### config.mk
export PLATFORM = ihp-sg13g2
export DESIGN_NAME = sensor_debounce_flat
export DESIGN_NICKNAME = d
export VERILOG_FILES = /design/src/rtl/sensor_debounce_if.sv /design/src/rtl/sensor_debounce.sv /design/src/flat_wrapper.sv
export SDC_FILE = /design/constraint.sdc
export NUM_CORES = 1
export LEC_CHECK = 0
export BUFFER_PORTS_ARGS = -buffer_cell sg13g2_buf_2
export CAP_MARGIN = 15
export CELL_PAD_IN_SITES_DETAIL_PLACEMENT = 0
export CELL_PAD_IN_SITES_GLOBAL_PLACEMENT = 1
export CORE_UTILIZATION = 40
export DETAILED_ROUTE_END_ITERATION = 8
export HOLD_SLACK_MARGIN = 0.1
export PLACE_DENSITY = 0.84
export SYNTH_ARGS = -nofsm -noshare
export SYNTH_HDL_FRONTEND = slang
export SYNTH_SLANG_ARGS = --single-unit
### constraint.sdc
create_clock -name clock -period 0.8 [get_ports clock]
set_input_delay 0.04 -clock clock [delete_from_list [all_inputs] [get_ports clock]]
set_output_delay 0.04 -clock clock [all_outputs]
set_load 0.01 [all_outputs]
### src/rtl/sensor_debounce_if.sv
// Sensor bundle between the raw contact inputs and the robot controller.
// The debouncer takes the slave view: it reads the raw_* contacts and drives
// the debounced levels, the changed strobe and the fault flag.
interface sensor_debounce_if;
  logic raw_head;
  logic raw_left;
  logic raw_under;
  logic raw_barrier;
  logic head;
  logic left;
  logic under;
  logic barrier;
  logic changed;
  logic fault;

  modport master (
    output raw_head, raw_left, raw_under, raw_barrier,
    input  head, left, under, barrier, changed, fault
  );

  modport slave (
    input  raw_head, raw_left, raw_under, raw_barrier,
    output head, left, under, barrier, changed, fault
  );
endinterface

### src/rtl/sensor_debounce.sv
// Four-channel contact debouncer for the robot's head/left/under/barrier
// sensors. Each raw contact is synchronized by two flops, then a per-channel
// STABLE/CHECK FSM accepts a new level only after DEBOUNCE_CYCLES consecutive
// samples that disagree with the current output. 'changed' pulses for one
// cycle whenever any output updates.
// Optional feature: define SENSOR_FAULT_EN to add per-channel saturating
// glitch counters and a sticky 'fault' flag raised when any channel rejects
// GLITCH_LIMIT glitches. Without it 'fault' is tied low.
module sensor_debounce #(
  parameter int DEBOUNCE_CYCLES = 4,
  parameter int GLITCH_LIMIT    = 8
) (
  input  logic               clock,
  input  logic               reset,
  sensor_debounce_if.slave   bus
);

  localparam int         NCH        = 4;
  localparam logic [3:0] CNT_LAST   = 4'(DEBOUNCE_CYCLES - 1);

  typedef enum logic {
    STABLE = 1'b0,
    CHECK  = 1'b1
  } state_t;

  if (DEBOUNCE_CYCLES < 2 || DEBOUNCE_CYCLES > 15 ||
      GLITCH_LIMIT < 1 || GLITCH_LIMIT > 15) begin : g_param_check
    $error("sensor_debounce: DEBOUNCE_CYCLES must be 2..15, GLITCH_LIMIT 1..15");
  end

  // Channel order in all vectors: 0 head, 1 left, 2 under, 3 barrier.
  logic [NCH-1:0] raw;
  logic [NCH-1:0] sync_p0;
  logic [NCH-1:0] sync_p1;
  logic [NCH-1:0] lvl;
  logic [NCH-1:0] upd;
  logic           changed_q;

  assign raw = {bus.raw_barrier, bus.raw_under, bus.raw_left, bus.raw_head};

`ifdef SENSOR_FAULT_EN
  localparam logic [3:0] GLITCH_LIM = 4'(GLITCH_LIMIT);

  logic [NCH-1:0] hit;
  logic           fault_q;

  function automatic logic [3:0] sat_inc(input logic [3:0] v);
    return (v == 4'hF) ? v : v + 4'd1;
  endfunction
`endif

  // Two-flop synchronizer on every raw contact before any other use.
  always_ff @(posedge clock or negedge reset) begin
    if (!reset) begin
      sync_p0 <= '0;
      sync_p1 <= '0;
    end else begin
      sync_p0 <= raw;
      sync_p1 <= sync_p0;
    end
  end

  for (genvar ch = 0; ch < NCH; ch++) begin : g_ch
    state_t     state_q;
    state_t     state_d;
    logic [3:0] cnt_q;
    logic [3:0] cnt_d;
    logic       out_q;
    logic       out_d;
    logic       upd_c;
`ifdef SENSOR_FAULT_EN
    logic       glitch_c;
    logic [3:0] gcnt_q;
    logic [3:0] gcnt_d;
`endif

    // Channel state, run counter and debounced level.
    always_ff @(posedge clock or negedge reset) begin
      if (!reset) begin
        state_q <= STABLE;
        cnt_q   <= '0;
        out_q   <= 1'b0;
      end else begin
        state_q <= state_d;
        cnt_q   <= cnt_d;
        out_q   <= out_d;
      end
    end

    // Next state: count disagreeing samples, accept on the last one,
    // and treat an early return to the current level as a glitch.
    always_comb begin
      state_d  = state_q;
      cnt_d    = cnt_q;
      out_d    = out_q;
      upd_c    = 1'b0;
`ifdef SENSOR_FAULT_EN
      glitch_c = 1'b0;
`endif
      case (state_q)
        STABLE: begin
          if (sync_p1[ch] != out_q) begin
            state_d = CHECK;
            cnt_d   = 4'd1;
          end else begin
            cnt_d   = 4'd0;
          end
        end
        CHECK: begin
          if (sync_p1[ch] == out_q) begin
            state_d  = STABLE;
            cnt_d    = 4'd0;
`ifdef SENSOR_FAULT_EN
            glitch_c = 1'b1;
`endif
          end else if (cnt_q >= CNT_LAST) begin
            // Comparing with >= keeps the counter from ever running past
            // the acceptance point.
            out_d   = sync_p1[ch];
            state_d = STABLE;
            cnt_d   = 4'd0;
            upd_c   = 1'b1;
          end else begin
            cnt_d   = cnt_q + 4'd1;
          end
        end
        default: begin
          state_d = STABLE;
          cnt_d   = 4'd0;
        end
      endcase
    end

    assign lvl[ch] = out_q;
    assign upd[ch] = upd_c;

`ifdef SENSOR_FAULT_EN
    assign gcnt_d  = glitch_c ? sat_inc(gcnt_q) : gcnt_q;
    // 'hit' fires only on the edge where the count first arrives at the limit.
    assign hit[ch] = (gcnt_q != GLITCH_LIM) && (gcnt_d == GLITCH_LIM);

    // Saturating count of rejected glitches on this channel.
    always_ff @(posedge clock or negedge reset) begin
      if (!reset) begin
        gcnt_q <= '0;
      end else begin
        gcnt_q <= gcnt_d;
      end
    end
`endif
  end

  // Single registered change strobe shared by all channels.
  always_ff @(posedge clock or negedge reset) begin
    if (!reset) begin
      changed_q <= 1'b0;
    end else begin
      changed_q <= |upd;
    end
  end

`ifdef SENSOR_FAULT_EN
  // Sticky fault flag, cleared only by reset.
  always_ff @(posedge clock or negedge reset) begin
    if (!reset) begin
      fault_q <= 1'b0;
    end else if (|hit) begin
      fault_q <= 1'b1;
    end
  end

  assign bus.fault = fault_q;
`else
  assign bus.fault = 1'b0;
`endif

  assign bus.head    = lvl[0];
  assign bus.left    = lvl[1];
  assign bus.under   = lvl[2];
  assign bus.barrier = lvl[3];
  assign bus.changed = changed_q;

endmodule

### src/flat_wrapper.sv
// flat-port wrapper written by rule: the top's interface ports become plain ports
module sensor_debounce_flat 
#(
  parameter int DEBOUNCE_CYCLES = 4,
  parameter int GLITCH_LIMIT    = 8
)
  (clock, reset, bus_raw_head, bus_raw_left, bus_raw_under, bus_raw_barrier, bus_head, bus_left, bus_under, bus_barrier, bus_changed, bus_fault);
  sensor_debounce_if bus_i ();
  input  logic clock;
  input  logic reset;
  input wire logic [$bits(bus_i.raw_head)-1:0] bus_raw_head;
  input wire logic [$bits(bus_i.raw_left)-1:0] bus_raw_left;
  input wire logic [$bits(bus_i.raw_under)-1:0] bus_raw_under;
  input wire logic [$bits(bus_i.raw_barrier)-1:0] bus_raw_barrier;
  output wire logic [$bits(bus_i.head)-1:0] bus_head;
  output wire logic [$bits(bus_i.left)-1:0] bus_left;
  output wire logic [$bits(bus_i.under)-1:0] bus_under;
  output wire logic [$bits(bus_i.barrier)-1:0] bus_barrier;
  output wire logic [$bits(bus_i.changed)-1:0] bus_changed;
  output wire logic [$bits(bus_i.fault)-1:0] bus_fault;
  assign bus_i.raw_head = bus_raw_head;
  assign bus_i.raw_left = bus_raw_left;
  assign bus_i.raw_under = bus_raw_under;
  assign bus_i.raw_barrier = bus_raw_barrier;
  assign bus_head = bus_i.head;
  assign bus_left = bus_i.left;
  assign bus_under = bus_i.under;
  assign bus_barrier = bus_i.barrier;
  assign bus_changed = bus_i.changed;
  assign bus_fault = bus_i.fault;
  sensor_debounce #(.DEBOUNCE_CYCLES(DEBOUNCE_CYCLES), .GLITCH_LIMIT(GLITCH_LIMIT)) u_core (.clock(clock), .reset(reset), .bus(bus_i));
endmodule
Word level (Yosys, flattened, before mapping) --
Index checks and enable logic that the tools add are counted.
Word-level totals: bits in registers 33, input bits 6, output and inout port bits 6, logic and storage cells 88
Operators by class: $add $sub $neg 4, order comparisons 4, equal/unequal tests 8, multiplexer cells 44, bitwise gates (word level) 8, reduce and logical (&&, ||, !) cells 5
Operators by type and width (count):
- $mux W4 | 8
- $pmux W4 S2 | 4
- $mux W1 | 28
- $add A4 B1 Y4 const B | 4
- $ge A4 B2 Y1 const B | 4
- $reduce_and A3 Y1 | 4
- $not A1 Y1 | 8
- $pmux W1 S2 | 4
- $eq A1 B1 Y1 | 4
- $ne A1 B1 Y1 | 4
- $reduce_or A4 Y1 | 1

Logic depth before layout (Yosys ltp) --
depth after elaboration 5, depth in mapped cells 3, gate-level depth less buffers 3

Worst setup path before layout --
OpenSTA, ideal clock, no wires.
path kind register to register, start point reg u_core.g_ch[2].cnt_q[0], end point reg u_core.g_ch[2].out_q (netlist: u_core.bus.under), setup time 0.122 ns, arrival time 0.488 ns, data required time 0.678 ns, slack 0.190 ns, cell stages (with the launch flop) 3, buffers on the path 0, clock period less this slack 0.610 ns, path through dfrbpq_1 and3_2 mux2_1
Between the ends: word-level cells in the longest chain between the ends 2
Ends and longest elaborated chain:
- from (decl) | line sensor_debounce.sv:66 | logic [3:0] cnt_q;
- from (signal assigned) | line sensor_debounce.sv:85 | cnt_q <= cnt_d;
- $ge A4 B2 Y1 | line sensor_debounce.sv:116 | end else if (cnt_q >= CNT_LAST) begin
- $reduce_and A3 Y1 (no source line)
- to (signal assigned) | line sensor_debounce.sv:86 | out_q <= out_d;
- to (decl) | line sensor_debounce.sv:68 | logic out_q;
No other way between the ends. A chain may end at the register's enable or synchronous reset.

==> results by group <==
Run status
  • Status: finished, final reports clean

Floorplan
  • I/O pin total: 12
  • Core outline area: 3890 um2
  • Die width: 99.8 um
  • Die area: 9970 um2
  • TAP cells: 0
  • Initial Utilization: 0.432
  • Row Count: 16
  • Die height: 99.8 um

Global route
  • GRT Residual Overflow: 0
  • Global routing usage on Metal4: 0
  • First-pass GRT wire length: 3410 um
  • Largest net degree at the start of global routing: 9
  • GRT Util Overall: 0.0340
  • Vias in the first global route: 576
  • Initial antenna violation count: 0
  • Global route hottest layer: Metal2
  • Metal3 usage: 0.0583
  • Metal2 GRT Util: 0.0801

STA
  • Least-Margin Pin Slew: 226 ps
  • Crit path time final: 719 ps
  • Final setup fails: 0
  • Setup TNS: 0 ps
  • Max-fanout violation count: 0
  • Post-route clock period utilization: 0.898
  • Skew final: 3.95 ps
  • F_max: 1390 MHz
  • Pins Over Slew Limit: 0
  • Hold Violations, Final: 0
  • Worst rel slew slack: 0.910
  • Unrepaired setup endpoints after global routing: no
  • Setup slack after layout: 81.3 ps

Routing
  • Drt total wl: 2050 um
  • DRC: 0
  • Via/cell ratio: 5.70
  • Iteration-0 DRC Markers: 24
  • Final ANT Viol Nets: 0
  • Pre-antenna DRT Iters: 4
  • Total number of vias: 496
  • DR WL/cell: 23.5 um

Yosys
  • Synth area leaders: dfrbpq_1, xor2_1, mux2_1
  • Synth warnings: 1
  • Syn_nets: 68
  • #FFs+latches synth: 25
  • Synth cell types: 12
  • Commonest cells post-synth: dfrbpq_1, xor2_1
  • Sequential-to-total area share from yosys stat: 0.728
  • Post-synth top area cell: dfrbpq_1
  • Gate Count Post-Synth: 62
  • Synth Flop Type: dfrbpq_1
  • Post-synth top area share: 0.728
  • Avg Cell Area, Syn: 27.1 um2
  • Cell Area, Synth: 1680 um2
  • Cell with the most instances after synthesis: dfrbpq_1

Setup path
  • Crit end category: async pin
  • Critical path data required time: 820 ps
  • Worst setup SP type: primary input
  • CP max FO: 8
  • CP Data Arrival Time: 740 ps
  • Critical path class: primary input to async pin

Clock tree
  • Clk sinks: 25
  • Cts hold-fix bufs: 5
  • Clock slew at reported path FFs: 70 ps
  • H-tree depth: 2
  • Num CTS Buffers: 5
  • CTS max path bufs: 2
  • Clock Latency Late Sink: 200 ps
  • CTS resizes: 0
  • CTS tree: built
  • Root buffer cell: buf_2
  • Post-CTS setup buffers: 0

Placement
  • GPL Wtd Cong: 0.461
  • Buffers on Ports: 10
  • Dpl ws: 156 ps
  • Post-DP HPWL: 1450 um
  • Cell count after placement: 74
  • DP Area: 1790 um2

Power
  • Worst VDD drop: 6.98 mV
  • Leak Pwr: 133 nW
  • PwrDens: 1730 nW/um2

Run
  • Max-cap violations: 0

Final layout
  • Layout cell share with drive strength beyond 1: 0.218
  • # fillers: 217
  • Storage cell area: 1220 um2
  • N_diodes: 0
  • Nets: 92
  • Post-route cell area: 1930 um2
  • Fin cells: 87
  • Area added between synthesis and finish: 14.8%
  • Area of the multi-input gates: 443 um2

Worst hold path
  • HP Class: register to register
==> final timing paths <==
| kind | start | end | slack, ps | cells past startpoint |
|---|---|---|---|---|
| max | reset | u_core.g_ch[1].cnt_q[1] | 80 | 3 |
| min | u_core.sync_p0[1] | u_core.sync_p1[1] | 210 | 0 |
| min in group asynchronous | reset | u_core.bus.barrier | 420 | 2 |
| max in group clock | u_core.g_ch[0].cnt_q[0] | u_core.bus.head | 140 | 2 |
| max reg2reg | u_core.g_ch[0].cnt_q[0] | u_core.bus.head | 140 | 2 |
| min reg2reg | u_core.sync_p0[1] | u_core.sync_p1[1] | 210 | 0 |
==> layout make-up <==
cell class	instances	area share
timing repair buffer	18	0.101
tie	1	0.00376
sequential	25	0.634
multi-input combinational	35	0.229
clock buffer	5	0.0235
clock inverter	3	0.00846
==> layer usage <==
metal,wire length [um],vias to the layer above
Metal4,0,0
Metal5,0,-
Metal3,923,2
Metal1,-,275
Metal2,1120,219
==> flip-flops by register name, summed over array words and instances, names as in the netlist <==
| name | count |
|---|---|
| u_core.bus.barrier | 1 |
| u_core.sync_p1 | 4 |
| u_core.g_ch.cnt_q | 8 |
| u_core.sync_p0 | 4 |
| u_core.bus.under | 1 |
| u_core.bus.head | 1 |
| u_core.bus.left | 1 |
| u_core.bus.changed | 1 |
| u_core.g_ch.state_q | 4 |
==> worst max-delay path, cell delays in order <==
cell	delay, ps
dlygate4sd3_1	350
buf_2	120
buf_1	230
==> power breakdown <==
| group | switching (mW) | total [mW] | internal [mW] |
|---|---|---|---|
| logic | 0.210 | 0.528 | 0.318 |
| registers | 0.201 | 2.42 | 2.22 |
| clock network | 0.256 | 0.393 | 0.137 |
| total | 0.667 | 3.34 | 2.67 |
==> metrics by stage <==
step	power [mW]	utilization	hold WS [ps]
after floorplan	2.77	-	72.2
after global placement	2.94	0.459	132
after detailed placement	2.97	0.459	131
after CTS	3.37	0.496	205
after global routing	3.51	0.496	207
final	3.34	0.496	205
==> cells in the final DEF, fill, tap and decap left out <==
cell           count
dfrbpq_1          25
buf_2             15
xor2_1             8
dlygate4sd3_1      5
and3_1             4
xnor2_1            4
and3_2             4
nor2_1             4
a21oi_1            4
mux2_1             4
inv_1              3
buf_1              3
a22oi_1            2
nand2_1            1
tielo              1
==> cell families (layout without fill, tap and decap cells) <==
| family | after synthesis | count (layout) | synth area share |
|---|---|---|---|
| xor+xnor | 12 | 12 | 0.104 |
| simple gates | 13 | 13 | 0.0820 |
| other cells | 1 | 1 | 0.00432 |
| flops | 25 | 25 | 0.728 |
| compound gates | 6 | 6 | 0.0345 |
| buf+inv | 1 | 26 | 0.00432 |
| mux | 4 | 4 | 0.0432 |
Power figures use the tool's default switching activity.
